<file path="config.mk">
export PLATFORM = asap7
export DESIGN_NAME = cpu_run_controller_flat
export DESIGN_NICKNAME = d
export VERILOG_FILES = /design/src/rtl/cpu_run_controller_if.sv /design/src/rtl/cpu_run_controller.sv /design/src/flat_wrapper.sv
export SDC_FILE = /design/constraint.sdc
export NUM_CORES = 1
export LEC_CHECK = 0
export ABC_AREA = 1
export BUFFER_PORTS_ARGS = -buffer_cell BUFx2_ASAP7_75t_R
export CORE_UTILIZATION = 52
export CORNER = BC
export CTS_CLUSTER_DIAMETER = 25
export DETAILED_ROUTE_END_ITERATION = 6
export PLACE_DENSITY_LB_ADDON = 0.2
export SYNTH_ARGS = -nofsm -noshare
export SYNTH_HDL_FRONTEND = slang
export SYNTH_SLANG_ARGS = --single-unit
</file>
<file path="constraint.sdc">
# times in ps, capacitances in fF
create_clock -name clk -period 230 [get_ports clk]
set_input_delay 11.5 -clock clk [delete_from_list [all_inputs] [get_ports clk]]
set_output_delay 11.5 -clock clk [all_outputs]
set_load 5 [all_outputs]
</file>
<file path="src/rtl/cpu_run_controller_if.sv">
// Dump/stream bundle between the run controller and the data-RAM / log side.
//
// Signals:
//   dumpAddr  - word address driven to data RAM read port 2
//   dumpRdata - RAM port 2 read data, valid one cycle after dumpAddr
//   outValid  - dump word available on outData
//   outReady  - consumer accepts the current word
//   outData   - dump word
//   outLast   - marks the word read from the final RAM address
//
// master: the run controller. slave: the RAM read port plus the log consumer.
interface cpu_run_controller_if #(
    parameter int ADDR_W = 9
);
    logic [ADDR_W-1:0] dumpAddr;
    logic [31:0]       dumpRdata;
    logic              outValid;
    logic              outReady;
    logic [31:0]       outData;
    logic              outLast;

    modport master (
        output dumpAddr,
        input  dumpRdata,
        output outValid,
        input  outReady,
        output outData,
        output outLast
    );

    modport slave (
        input  dumpAddr,
        output dumpRdata,
        input  outValid,
        output outReady,
        input  outData,
        input  outLast
    );
endinterface

</file>
<file path="src/rtl/cpu_run_controller.sv">
// Sequences one complete program run of the pipelined CPU: holds the core in
// reset, releases it, counts run cycles, detects halt or timeout, lets the
// pipeline drain with fetch frozen, then streams the whole data RAM out over
// a valid/ready port.
//
// Ports:
//   clk           - system clock, rising edge
//   rst           - asynchronous active-high reset
//   start_i       - begin a run (honoured only in IDLE or FINISH)
//   haltDetect_i  - halt instruction seen in ID
//   cpuReset_o    - holds the CPU core in reset
//   cpuHold_o     - freezes PC and bubbles IF/ID
//   cycleCount_o  - RUN cycles of the current/last run (saturating)
//   done_o        - run and dump complete
//   timeout_o     - run ended by MAX_CYCLES rather than by halt
//   dump          - RAM read port 2 and output stream (master side)
module cpu_run_controller #(
    parameter int RAM_WORDS  = 512,
    parameter int ADDR_W     = 9,
    parameter int MAX_CYCLES = 1000,
    parameter int PIPE_DRAIN = 4
) (
    input  logic                        clk,
    input  logic                        rst,
    input  logic                        start_i,
    input  logic                        haltDetect_i,
    output logic                        cpuReset_o,
    output logic                        cpuHold_o,
    output logic [31:0]                 cycleCount_o,
    output logic                        done_o,
    output logic                        timeout_o,
    cpu_run_controller_if.master        dump
);

    localparam int DRAIN_W = (PIPE_DRAIN > 1) ? $clog2(PIPE_DRAIN) : 1;
    localparam logic [ADDR_W-1:0]  LAST_ADDR  = ADDR_W'(RAM_WORDS - 1);
    localparam logic [DRAIN_W-1:0] DRAIN_LAST = DRAIN_W'(PIPE_DRAIN - 1);
    localparam logic [31:0]        MAX_COUNT  = 32'(MAX_CYCLES);

    typedef enum logic [2:0] {
        S_IDLE,
        S_CLEAR,
        S_RUN,
        S_DRAIN,
        S_DUMP,
        S_FINISH
    } state_t;

    state_t               state_q, state_d;
    logic                 clearCnt_q, clearCnt_d;
    logic [DRAIN_W-1:0]   drainCnt_q, drainCnt_d;
    logic [31:0]          cycleCount_q, cycleCount_d;
    logic                 timeout_q, timeout_d;
    logic [ADDR_W-1:0]    addr_q, addr_d;
    logic                 allIssued_q, allIssued_d;
    logic                 rdValid_q, rdValid_d;
    logic                 rdLast_q, rdLast_d;
    logic [1:0]           fifoCnt_q, fifoCnt_d;
    logic [31:0]          data0_q, data0_d, data1_q, data1_d;
    logic                 last0_q, last0_d, last1_q, last1_d;

    logic                 pop;
    logic                 push;
    logic [1:0]           occAfterPop;
    logic                 issue;
    logic                 startRun;

    // Entry 0 of the FIFO is the head presented on the output port.
    assign pop         = (fifoCnt_q != 2'd0) && dump.outReady;
    assign push        = rdValid_q;
    assign occAfterPop = fifoCnt_q - {1'b0, pop};
    // A read in flight always lands next cycle, so it counts as a reserved slot.
    assign issue       = (state_q == S_DUMP) && !allIssued_q &&
                         ((occAfterPop + {1'b0, rdValid_q}) < 2'd2);
    assign startRun    = start_i && ((state_q == S_IDLE) || (state_q == S_FINISH));

    always_ff @(posedge clk or posedge rst) begin
        if (rst) begin
            state_q      <= S_IDLE;
            clearCnt_q   <= 1'b0;
            drainCnt_q   <= '0;
            cycleCount_q <= '0;
            timeout_q    <= 1'b0;
            addr_q       <= '0;
            allIssued_q  <= 1'b0;
            rdValid_q    <= 1'b0;
            rdLast_q     <= 1'b0;
            fifoCnt_q    <= '0;
            data0_q      <= '0;
            data1_q      <= '0;
            last0_q      <= 1'b0;
            last1_q      <= 1'b0;
        end else begin
            state_q      <= state_d;
            clearCnt_q   <= clearCnt_d;
            drainCnt_q   <= drainCnt_d;
            cycleCount_q <= cycleCount_d;
            timeout_q    <= timeout_d;
            addr_q       <= addr_d;
            allIssued_q  <= allIssued_d;
            rdValid_q    <= rdValid_d;
            rdLast_q     <= rdLast_d;
            fifoCnt_q    <= fifoCnt_d;
            data0_q      <= data0_d;
            data1_q      <= data1_d;
            last0_q      <= last0_d;
            last1_q      <= last1_d;
        end
    end

    always_comb begin
        state_d      = state_q;
        clearCnt_d   = clearCnt_q;
        drainCnt_d   = drainCnt_q;
        cycleCount_d = cycleCount_q;
        timeout_d    = timeout_q;
        addr_d       = addr_q;
        allIssued_d  = allIssued_q;
        rdValid_d    = 1'b0;
        rdLast_d     = 1'b0;
        fifoCnt_d    = fifoCnt_q - {1'b0, pop} + {1'b0, push};
        data0_d      = data0_q;
        data1_d      = data1_q;
        last0_d      = last0_q;
        last1_d      = last1_q;

        case (state_q)
            S_CLEAR: begin
                clearCnt_d = 1'b1;
                if (clearCnt_q) begin
                    clearCnt_d = 1'b0;
                    state_d    = S_RUN;
                end
            end
            S_RUN: begin
                if (cycleCount_q < MAX_COUNT) begin
                    cycleCount_d = cycleCount_q + 32'd1;
                end
                drainCnt_d = '0;
                // Halt takes priority when it coincides with the final count.
                if (haltDetect_i) begin
                    state_d = S_DRAIN;
                end else if ((cycleCount_q + 32'd1) >= MAX_COUNT) begin
                    timeout_d = 1'b1;
                    state_d   = S_DRAIN;
                end
            end
            S_DRAIN: begin
                drainCnt_d = drainCnt_q + 1'b1;
                if (drainCnt_q == DRAIN_LAST) begin
                    state_d = S_DUMP;
                end
            end
            S_DUMP: begin
                if (pop && last0_q) begin
                    state_d = S_FINISH;
                end
            end
            default: begin
            end
        endcase

        // The address parks on the final word instead of wrapping.
        if (issue) begin
            rdValid_d = 1'b1;
            rdLast_d  = (addr_q == LAST_ADDR);
            if (addr_q == LAST_ADDR) begin
                allIssued_d = 1'b1;
            end else begin
                addr_d = addr_q + 1'b1;
            end
        end

        case ({pop, push})
            2'b01: begin
                if (fifoCnt_q == 2'd0) begin
                    data0_d = dump.dumpRdata;
                    last0_d = rdLast_q;
                end else begin
                    data1_d = dump.dumpRdata;
                    last1_d = rdLast_q;
                end
            end
            2'b10: begin
                data0_d = data1_q;
                last0_d = last1_q;
            end
            2'b11: begin
                if (fifoCnt_q == 2'd1) begin
                    data0_d = dump.dumpRdata;
                    last0_d = rdLast_q;
                end else begin
                    data0_d = data1_q;
                    last0_d = last1_q;
                    data1_d = dump.dumpRdata;
                    last1_d = rdLast_q;
                end
            end
            default: begin
            end
        endcase

        // A new run wipes the previous run's results and any dump progress.
        if (startRun) begin
            state_d      = S_CLEAR;
            clearCnt_d   = 1'b0;
            cycleCount_d = '0;
            timeout_d    = 1'b0;
            addr_d       = '0;
            allIssued_d  = 1'b0;
            rdValid_d    = 1'b0;
            rdLast_d     = 1'b0;
            fifoCnt_d    = '0;
        end
    end

    assign cpuReset_o    = (state_q == S_IDLE) || (state_q == S_CLEAR);
    assign cpuHold_o     = (state_q == S_DRAIN) || (state_q == S_DUMP) || (state_q == S_FINISH);
    assign cycleCount_o  = cycleCount_q;
    assign done_o        = (state_q == S_FINISH);
    assign timeout_o     = timeout_q;
    assign dump.dumpAddr = addr_q;
    assign dump.outValid = (fifoCnt_q != 2'd0);
    assign dump.outData  = data0_q;
    assign dump.outLast  = last0_q && (fifoCnt_q != 2'd0);

endmodule

</file>
<file path="src/flat_wrapper.sv">
// flat-port wrapper written by rule: the top's interface ports become plain ports
module cpu_run_controller_flat 
#(
    parameter int RAM_WORDS  = 512,
    parameter int ADDR_W     = 9,
    parameter int MAX_CYCLES = 1000,
    parameter int PIPE_DRAIN = 4
)
  (clk, rst, start_i, haltDetect_i, cpuReset_o, cpuHold_o, cycleCount_o, done_o, timeout_o, dump_dumpAddr, dump_dumpRdata, dump_outValid, dump_outReady, dump_outData, dump_outLast);
  cpu_run_controller_if #(.ADDR_W(ADDR_W)) dump_i ();
  input  logic clk;
  input  logic rst;
  input  logic start_i;
  input  logic haltDetect_i;
  output logic cpuReset_o;
  output logic cpuHold_o;
  output logic [31:0] cycleCount_o;
  output logic done_o;
  output logic timeout_o;
  output wire logic [$bits(dump_i.dumpAddr)-1:0] dump_dumpAddr;
  input wire logic [$bits(dump_i.dumpRdata)-1:0] dump_dumpRdata;
  output wire logic [$bits(dump_i.outValid)-1:0] dump_outValid;
  input wire logic [$bits(dump_i.outReady)-1:0] dump_outReady;
  output wire logic [$bits(dump_i.outData)-1:0] dump_outData;
  output wire logic [$bits(dump_i.outLast)-1:0] dump_outLast;
  assign dump_dumpAddr = dump_i.dumpAddr;
  assign dump_i.dumpRdata = dump_dumpRdata;
  assign dump_outValid = dump_i.outValid;
  assign dump_i.outReady = dump_outReady;
  assign dump_outData = dump_i.outData;
  assign dump_outLast = dump_i.outLast;
  cpu_run_controller #(.RAM_WORDS(RAM_WORDS), .ADDR_W(ADDR_W), .MAX_CYCLES(MAX_CYCLES), .PIPE_DRAIN(PIPE_DRAIN)) u_core (.clk(clk), .rst(rst), .start_i(start_i), .haltDetect_i(haltDetect_i), .cpuReset_o(cpuReset_o), .cpuHold_o(cpuHold_o), .cycleCount_o(cycleCount_o), .done_o(done_o), .timeout_o(timeout_o), .dump(dump_i));
endmodule
</file>
==> results_dict.tcl, run 1 <==
set metrics [dict create \
    status "complete, but fails checks" \
    violations "negative setup slack" \
    grt_overflow 0 \
    period_minus_slack_ps 263 \
    clock.fmax_ghz 3.80 \
    final_hold_viol_count 0 \
    crit_top_cell "NAND2x2" \
    start_util 0.530 \
    worstHoldPathType "in2reg" \
    core-area_um2 208 \
    max-slew-margin-rel 0.712 \
    routedWlPerCell_um 1.69 \
    synth_flop_cell "DFFASRHQNx1" \
    design.portCount 116 \
    grt_max_degree 49 \
    critPathMaxStageDelay_ps 55 \
    hpwl_mm 1.71 \
    grt_setup_unrepaired "true" \
    worstMarginPinSlew_ps 92.0 \
    grt_pass1_wl_mm 3.92 \
    critPathCaptureType "flip-flop" \
    drv_slew 0 \
    cp-start-kind "flip-flop" \
    final_cells 1423 \
    worst_ep_required_time_ps 276 \
    synthTopCellsByArea "DFFASRHQNx1, NOR2x1, NAND2x1" \
    synth_cell_type_count 34 \
    ant_nets 0 \
    final.setup.worst_slack_ps -33.4 \
    finalSetupViolCount 11 \
    route.detailed.drc 0 \
    vias 8659 \
    multi_input_area_um2 55.5 \
    n_antenna_cell 0 \
    syn_area_per_cell_um2 0.129 \
    synth_top_area_share 0.410 \
    setup.worst_path.class "reg2reg" \
    ctsRootBufferMaster "BUFx4" \
    cp_num_buf_inv 1 \
    place_inst 1276 \
    n_fill_cell 1089 \
    first_pass_iters 4 \
    drt_iter0_drc 127 \
    wirelength_mm 2.40 \
    layout_commonest_cell "BUFx2" \
    skew_ps 6.79 \
    p_leak_nw 89.8 \
    regArea_um2 45.1 \
    syn_inst 854 \
    cts.sinks 119 \
    fp.dieW_um 16.6 \
    design.die.area_um2 274 \
    critPathSlowestCell "DFFASRHQNx1" \
    ys_warn_count 1 \
    critPathTopFamily "simple AND/OR/NAND/NOR gates" \
    ys_ff_latch 119 \
    cts-buffers-inserted 17 \
    synth.largest_area_cell "DFFASRHQNx1" \
    crit_path_cell_trace "NOR2x2 -> NAND2x2 -> INVx3 -> NAND2x2 -> NOR2x2 -> NAND2x2 -> XOR2x2 -> NOR2x1 -> NAND2x1 -> NOR2x1 -> NAND3x2 -> NAND3x1 -> NAND2x2" \
    mostFrequentLayoutCells "BUFx2, INVx1, BUFx3" \
    fin_crit_sh 1.15 \
    ir_drop_mv 10.3 \
    io_buffers 115 \
    maxCapViolCount 0 \
    area_delta_synth_final_pct 37.4 \
    num_rows 53 \
    ys_seq_area_frac 0.410 \
    crit_fanout 4 \
    synth_area_um2 110 \
    viasPerCell 6.09 \
    arrival_ps 309 \
    p_per_area_nw_per_um2 28400 \
    htreeDepth 4 \
    clockBufferDepth 2 \
    fp.dieH_um 16.6 \
    insertion_delay_ps 65 \
    drive_above_1_share 0.402 \
    track_usage 0.108 \
    place.gp.congestion 0.570 \
    cts_tree "done" \
    grt_pass1_vias 8226 \
    fin_nets 1341 \
    place_ws_ps -27.2 \
    clk_pin_slew_ps 12 \
    async_reset_ff_frac 1.00 \
]
flip-flops by register name, indices dropped and copies added, names as in the netlist:
signal	count
u_core.drainCnt_q	2
u_core.fifoCnt_q	2
u_core.push	1
u_core.last0_q	1
u_core.dump.dumpAddr	9
u_core.rdLast_q	1
u_core.state_q	3
u_core.last1_q	1
u_core.allIssued_q	1
u_core.dump.outData	32
u_core.data1_q	32
u_core.cycleCount_o	32
u_core.clearCnt_q	1
u_core.timeout_o	1
cell type report:
cell class,count,area share
Sequential cell,119,0.298
Inverter,175,0.0520
Tap cell,106,0.0204
Clock buffer,22,0.0288
Multi-Input combinational cell,519,0.366
Clock inverter,10,0.00915
Tie cell,119,0.0344
Timing Repair Buffer,353,0.191
power breakdown:
| group | total, W | switching, W | internal (W) |
|---|---|---|---|
| Sequential | 0.00118 | 0.000172 | 0.00101 |
| Clock | 0.000927 | 0.000369 | 0.000558 |
| Combinational | 0.00219 | 0.00123 | 0.000960 |
cell families (layout without fill, tap and decap cells):
| kind of cell | after synthesis | in the layout | synth area share |
|---|---|---|---|
| buffers and inverters | 215 | 560 | 0.0987 |
| XOR/XNOR | 13 | 13 | 0.0189 |
| AND/OR/NAND/NOR | 337 | 337 | 0.302 |
| AO/OA/AOI/OAI | 169 | 169 | 0.170 |
| other | 1 | 119 | 0.000397 |
| flip-flops | 119 | 119 | 0.410 |
final timing paths:
kind                                                startpoint                             endpoint  slack, ps  cells past startpoint
max                         u_core.cycleCount_o[7]$_DFFE_PP0P_        u_core.state_q[2]$_DFFE_PP0P_        -33                     13
max in group asynchronous                                  rst        u_core.fifoCnt_q[0]$_DFF_PP0_        182                      6
min reg2reg                u_core.dump.dumpAddr[7]$_DFFE_PP0P_  u_core.dump.dumpAddr[7]$_DFFE_PP0P_         40                      1
min                                         dump_dumpRdata[30]  u_core.dump.outData[30]$_DFFE_PP0P_          2                      6
max reg2reg                 u_core.cycleCount_o[7]$_DFFE_PP0P_        u_core.state_q[2]$_DFFE_PP0P_        -33                     13
min in group asynchronous                                  rst  u_core.cycleCount_o[19]$_DFFE_PP0P_          5                      6
stage by stage:
stage / util / hold slack [ps] / area, µm² / setup TNS [ps] / power, W
global placement: 0.652 / 30.5 / 135 / -98.1 / 0.00316
floorplan: - / 26.8 / 116 / -112 / 0.00269
global route: 0.728 / 0.209 / 151 / -289 / 0.00443
finish: 0.728 / 1.96 / 151 / -167 / 0.00430
CTS: 0.720 / 0.254 / 150 / -113 / 0.00419
detailed placement: 0.652 / 31.6 / 135 / -110 / 0.00318
per-layer routing:
metal	wire length (µm)	share of wire	track usage
M7	0	0	0
M6	0	0	0
M5	55	0.023	0.0232
M4	194	0.081	0.0293
M3	1270	0.53	0.228
M2	883	0.37	0.246
cell usage after synthesis (7+ instances only):
cell / n
AND2x2: 16
AND3x1: 24
AND4x1: 7
AO21x1: 52
AOI21x1: 13
AOI22x1: 36
BUFx2: 33
DFFASRHQNx1: 119
INVx1: 170
NAND2x1: 100
NAND2x2: 21
NAND3x1: 8
NOR2x1: 134
NOR2x2: 12
OA21x2: 45
OAI21x1: 18
XOR2x2: 13
tightest hold or removal path: stages:
cell     delay [ps]
BUFx2            10
BUFx2            12
BUFx2            12
INVx1             7
OA21x2           16
AOI22x1           6
timing repair:
item,CTS,global route
cloned,0,2
setup buffers,12,7
gates resized for setup,13,21
setup endpoints to repair,28,36
hold endpoints to repair,91,0
hold buffers,94,0
pin swaps,11,11
No activity file was read; power rests on OpenSTA's default activity.
==> run 2, diff against run 1 <==
--- a/config.mk
+++ b/config.mk
@@ -6,11 +6,11 @@
 export NUM_CORES = 1
 export LEC_CHECK = 0
 export ABC_AREA = 1
-export BUFFER_PORTS_ARGS = -buffer_cell BUFx2_ASAP7_75t_R
 export CORE_UTILIZATION = 52
 export CORNER = BC
 export CTS_CLUSTER_DIAMETER = 25
 export DETAILED_ROUTE_END_ITERATION = 6
+export DONT_BUFFER_PORTS = 1
 export PLACE_DENSITY_LB_ADDON = 0.2
 export SYNTH_ARGS = -nofsm -noshare
 export SYNTH_HDL_FRONTEND = slang
==> run 2 against run 1 <==
Against the previous run:
- the flow still finishes with violations (negative setup slack)
- global-route usage rose by 0.28 points
- critical path depth fell by 2
- critical path type unchanged
- utilization fell by 0.17 points
- routed wire length rose by 2.7%
- clock power fell by 3.9%
- flip-flop and latch count did not move
- final area fell by 0.23%
- via count rose by 0.95%
- maximum frequency rose by 0.75%
- sequential power barely moved
- power fell by 3.4%
==> results_dict.tcl, run 2 (synthesis gave the netlist of run 1 again) <==
set metrics [dict create \
    critPathMaxStageDelay_ps 53 \
    design.die.area_um2 274 \
    cts-buffers-inserted 17 \
    drv_slew 0 \
    maxCapViolCount 0 \
    hpwl_mm 1.67 \
    mostFrequentLayoutCells "BUFx2, INVx1, BUFx3" \
    first_pass_iters 4 \
    reg2reg_setup_slack_ps -31 \
    final_hold_viol_count 0 \
    clock.fmax_ghz 3.83 \
    track_usage 0.111 \
    route.detailed.drc 0 \
    worstHoldPathType "in2reg" \
    cp-start-kind "flip-flop" \
    finalSetupViolCount 5 \
    design.portCount 116 \
    grt_setup_unrepaired "true" \
    pwr-share-clk 0.215 \
    grt_pass1_wl_mm 4.01 \
    layout_commonest_cell "BUFx2" \
    p_sw_w 0.00177 \
    start_util 0.530 \
    skew_ps 4.52 \
    critPathSlowestCell "DFFASRHQNx1" \
    crit_fanout 6 \
    place.gp.congestion 0.592 \
    max-slew-margin-rel 0.624 \
    fp.dieH_um 16.6 \
    cp_num_buf_inv 1 \
    viasPerCell 6.11 \
    critPathCaptureType "flip-flop" \
    final_cells 1431 \
    worstMarginPinSlew_ps 120 \
    grt_max_degree 38 \
    p_leak_nw 90.0 \
    setup_tns_ps -130 \
    cts_tree "done" \
    final.setup.worst_slack_ps -31.4 \
    p_per_area_nw_per_um2 27500 \
    ant_nets 0 \
    status "complete, but fails checks" \
    fp.dieW_um 16.6 \
    routedWlPerCell_um 1.72 \
    io_buffers 0 \
    drt_iter0_drc 163 \
    vias 8741 \
    arrival_ps 307 \
    seq_power_share 0.285 \
    fin_crit_sh 1.14 \
    core-area_um2 208 \
    num_rows 53 \
    place_inst 1184 \
    n_antenna_cell 0 \
    critPathTopFamily "simple AND/OR/NAND/NOR gates" \
    htreeDepth 4 \
    grt_pass1_vias 8320 \
    ir_drop_mv 9.64 \
    insertion_delay_ps 63 \
    period_minus_slack_ps 261 \
    combPwrFrac 0.500 \
    power.share.switching 0.426 \
    clockBufferDepth 2 \
    clk_pin_slew_ps 12 \
    ctsRootBufferMaster "BUFx4" \
    area_delta_synth_final_pct 37.1 \
    fin_nets 1349 \
    setup.worst_path.class "reg2reg" \
    grt_overflow 0 \
    intPower_w 0.00238 \
    drive_above_1_share 0.399 \
    violations "negative setup slack" \
    worst_ep_required_time_ps 276 \
    crit_path_cell_trace "NOR2x1 -> NAND2x2 -> NOR2x2 -> NAND2x2 -> NOR2x2 -> XOR2x2 -> NAND3x1 -> INVx1 -> NAND2x1 -> OA21x2 -> OA21x2" \
    wirelength_mm 2.47 \
    cts.sinks 119 \
]
run 2: cell types whose count changed in the layout (fill, tap and decap cells not counted), sizes merged:
cell and delta:
BUF +5, INV +3
run 2: power by group through the flow:
stage	logic [W]	registers [W]	clock network, W
final	0.00208	0.00118	0.000891
after global routing	0.00215	0.00120	0.000927
after CTS	0.00204	0.00118	0.000900
after detailed placement	0.00182	0.00120	0
after global placement	0.00181	0.00120	0
after floorplan	0.00149	0.00119	0
run 2: what timing repair did:
item                                   CTS  global route
hold buffers                           205             0
cloned                                   0             0
endpoints found under the hold margin  147             0
setup endpoints to repair               14            22
setup buffers                            6             5
pin swaps                               19            11
resized for setup                        6             5
run 2: worst register-to-register path: stages, from the launching register on:
cell and delay (ps):
DFFASRHQNx1 53, NOR2x1 21, NAND2x2 13, NOR2x2 19, NAND2x2 24, NOR2x2 17
XOR2x2 22, NAND3x1 13, INVx1 9, NAND2x1 18, OA21x2 21, OA21x2 15
run 2: final cells by class:
cell class              count  area [µm²]
clock buffers              19        3.78
multi-input cells         519        55.0
inverters                 175        7.86
well taps                 106        3.09
repair buffers            361        29.2
tie cells                 119        5.21
fillers                  1024        56.8
clock inverters            13        1.74
flip-flops and latches    119        45.1
run 2: worst paths after layout:
check                                                     from  cells after the start                             endpoint
setup / recovery            u_core.cycleCount_o[5]$_DFFE_PP0P_                     11         u_core.timeout_o$_DFFE_PP0P_
min in group asynchronous                                  rst                      6        u_core.data1_q[1]$_DFFE_PP0P_
max in group asynchronous                                  rst                      6            u_core.rdLast_q$_DFF_PP0_
hold / removal                               dump_dumpRdata[1]                      6   u_core.dump.outData[1]$_DFFE_PP0P_
hold reg to reg            u_core.dump.outData[19]$_DFFE_PP0P_                      1  u_core.dump.outData[19]$_DFFE_PP0P_
setup reg to reg            u_core.cycleCount_o[5]$_DFFE_PP0P_                     11         u_core.timeout_o$_DFFE_PP0P_
run 2: metrics by stage:
stage | cell area, µm² | total power (W) | setup slack, ps | util | hold WS (ps)
final | 151 | 0.00415 | -31.4 | 0.727 | 2.93
after global routing | 151 | 0.00427 | -39.2 | 0.727 | 0.780
after CTS | 150 | 0.00412 | -30.5 | 0.724 | 0.187
after detailed placement | 129 | 0.00302 | -27.1 | 0.622 | 19.0
after global placement | 129 | 0.00301 | -25.8 | 0.622 | 18.7
after floorplan | 116 | 0.00269 | -27.2 | - | 26.8
run 2: per-layer routing:
layer	vias up	wire [µm]	global-route usage
M2	4769	917	0.253
M3	482	1280	0.232
M4	66	206	0.0262
M7	-	0	0
M1	3424	-	-
M5	0	66	0.0285
M6	0	0	0
==> run 3, diff against run 2 <==
--- a/config.mk
+++ b/config.mk
@@ -5,7 +5,6 @@
 export SDC_FILE = /design/constraint.sdc
 export NUM_CORES = 1
 export LEC_CHECK = 0
-export ABC_AREA = 1
 export CORE_UTILIZATION = 52
 export CORNER = BC
 export CTS_CLUSTER_DIAMETER = 25
==> run 3 against run 2 <==
Against the previous run:
- the flow still finishes with violations (negative setup slack)
- worst setup slack improved by 9.5 ps
- flip-flop and latch count did not move
- hold slack got worse by 2.8 ps
- die area fell by 16%
- power fell by 44%
- final area fell by 20%
- cell count fell by 24%
- first-iteration DRC count rose by 33%
- count of clock-buffer cells in the layout rose by 5
- synthesized cell count fell by 26%
- largest power group is now the clock network
==> results_dict.tcl, run 3 <==
set metrics [dict create \
    ys_warn_count 1 \
    timing.rr.end "u_core.timeout_o$_DFFE_PP0P_" \
    grt_max_degree 35 \
    start_util 0.531 \
    crit_fanout 5 \
    drive_above_1_share 0.404 \
    reg2reg_setup_slack_ps -22 \
    fp.dieH_um 15.2 \
    place_inst 890 \
    cts_tree "done" \
    violations "negative setup slack" \
    clk_pin_slew_ps 11 \
    synth_flop_cell "DFFASRHQNx1" \
    mostFrequentLayoutCells "BUFx2, DFFASRHQNx1, TIEHIx1" \
    fin_nets 1018 \
    setup.worst_path.class "reg2reg" \
    grt_overflow 0 \
    route.detailed.drc 0 \
    r2r_start "u_core.cycleCount_o[0]$_DFFE_PP0P_" \
    hpwl_mm 1.32 \
    async_reset_ff_frac 1.00 \
    final_cells 1090 \
    period_minus_slack_ps 252 \
    ctsRootBufferMaster "BUFx4" \
    viasPerCell 6.47 \
    synth_top_area_share 0.498 \
    layout_commonest_cell "BUFx2" \
    ant_nets 0 \
    p_per_area_nw_per_um2 19300 \
    core-area_um2 171 \
    cts.sinks 119 \
    final.setup.worst_slack_ps -21.9 \
    max-slew-margin-rel 0.649 \
    yosysMostFrequentCell "DFFASRHQNx1" \
    cp-start-kind "flip-flop" \
    syn_area_per_cell_um2 0.144 \
    grt_pass1_vias 6752 \
    synth_area_um2 90.7 \
    drv_slew 0 \
    clock.fmax_ghz 3.97 \
    vias 7056 \
    synth_cell_type_count 36 \
    num_rows 48 \
    ys_ff_latch 119 \
    finalSetupViolCount 9 \
    worstHoldPathType "in2async" \
    synthTopCellsByArea "DFFASRHQNx1, NAND2x1, AO21x1" \
    htreeDepth 4 \
    clockBufferDepth 2 \
    synth.largest_area_cell "DFFASRHQNx1" \
    wirelength_mm 1.92 \
    insertion_delay_ps 62 \
    worst_ep_required_time_ps 283 \
    ir_drop_mv 6.46 \
    fp.dieW_um 15.2 \
    fin_crit_sh 1.10 \
    track_usage 0.104 \
    place.gp.congestion 0.540 \
    netlist_top_cells_count "DFFASRHQNx1, INVx1, NAND2x1" \
    skew_ps 3.99 \
    n_antenna_cell 0 \
    design.portCount 116 \
    first_pass_iters 5 \
    critPathCaptureType "flip-flop" \
    cts-buffers-inserted 17 \
    grt_pass1_wl_mm 3.15 \
    maxCapViolCount 0 \
    place_ws_ps -21.5 \
    syn_inst 631 \
    worstMarginPinSlew_ps 112 \
    r2r.worst_path.cells 8 \
    drt_iter0_drc 217 \
    ys_seq_area_frac 0.498 \
    status "complete, but fails checks" \
    p_leak_nw 71.8 \
    final_hold_viol_count 0 \
    design.die.area_um2 231 \
    io_buffers 0 \
    routedWlPerCell_um 1.76 \
    arrival_ps 305 \
    area_delta_synth_final_pct 34.0 \
    grt_setup_unrepaired "true" \
]
## run 3: logic make-up after synthesis
family	Yosys count	synth area share
AO/OA/AOI/OAI	159	0.186
XOR/XNOR	16	0.0289
buffers and inverters	129	0.0772
flip-flops	119	0.498
other	1	0.000482
AND/OR/NAND/NOR	207	0.210
## run 3: layout make-up
cell class / count / area, µm²
fill: 823 / 49.3
sequential: 119 / 45.1
multi-input combinational: 382 / 38.8
timing repair buffer: 250 / 20.0
tie: 119 / 5.21
clock buffer: 24 / 4.78
inverter: 92 / 4.08
tap: 96 / 2.80
clock inverter: 8 / 0.685
## run 3: how the worst max path moves through the flow
stage	startpoint	end	slack (ps)
4_1_cts	u_core.cycleCount_o[0]$_DFFE_PP0P_	u_core.timeout_o$_DFFE_PP0P_	-21
5_1_grt	u_core.cycleCount_o[0]$_DFFE_PP0P_	u_core.timeout_o$_DFFE_PP0P_	-27
6_report	u_core.cycleCount_o[0]$_DFFE_PP0P_	u_core.timeout_o$_DFFE_PP0P_	-22
3_3_place_gp	u_core.cycleCount_o[4]$_DFFE_PP0P_	u_core.timeout_o$_DFFE_PP0P_	-18
2_1_floorplan	u_core.cycleCount_o[0]$_DFFE_PP0P_	u_core.timeout_o$_DFFE_PP0P_	-30
3_5_place_dp	u_core.cycleCount_o[4]$_DFFE_PP0P_	u_core.timeout_o$_DFFE_PP0P_	-21
## run 3: metrics by stage
| stage | utilization | area, µm² | hold slack, ps | setup TNS (ps) | power [W] |
|---|---|---|---|---|---|
| after CTS | 0.706 | 120 | 0.118 | -85.7 | 0.00234 |
| after global routing | 0.711 | 121 | -0.0481 | -130 | 0.00241 |
| final | 0.711 | 121 | 0.139 | -94.8 | 0.00234 |
| after detailed placement | 0.606 | 103 | 16.6 | -127 | 0.00134 |
| after floorplan | - | 96.3 | 16.4 | -119 | 0.00130 |
| after global placement | 0.606 | 103 | 16.6 | -87.8 | 0.00134 |
## run 3: timing repair
action / in CTS / in global routing
endpoints found under the hold margin: 115 / 11
endpoints found under the setup margin: 20 / 21
pin swaps: 13 / 3
setup buffers: 5 / 0
resized for setup: 1 / 5
hold buffers: 151 / 11
cloned: 1 / 0
## run 3: worst max-delay path: stages (launching register included)
cell	delay (ps)
DFFASRHQNx1	42
OR5x1	46
OR3x2	30
OR4x2	38
XNOR2x1	18
AO221x1	25
NOR3x1	13
AND3x1	21
OAI22x1	9
## run 3: metal layers
layer  part of all wire  vias to the layer above  global-route usage  wire, µm
M5                0.035                        0              0.0286        68
M4                 0.11                       71              0.0392       207
M3                 0.51                      453               0.217       977
M7                    0                        -                   0         0
M6                    0                        0                   0         0
M2                 0.35                     3857               0.223       668
M1                    -                     2675                   -         -
## run 3: where the power goes
group	internal, W	switching, W
clock network	0.000600	0.000345
logic	0.000178	0.000373
registers	0.000803	0.0000443
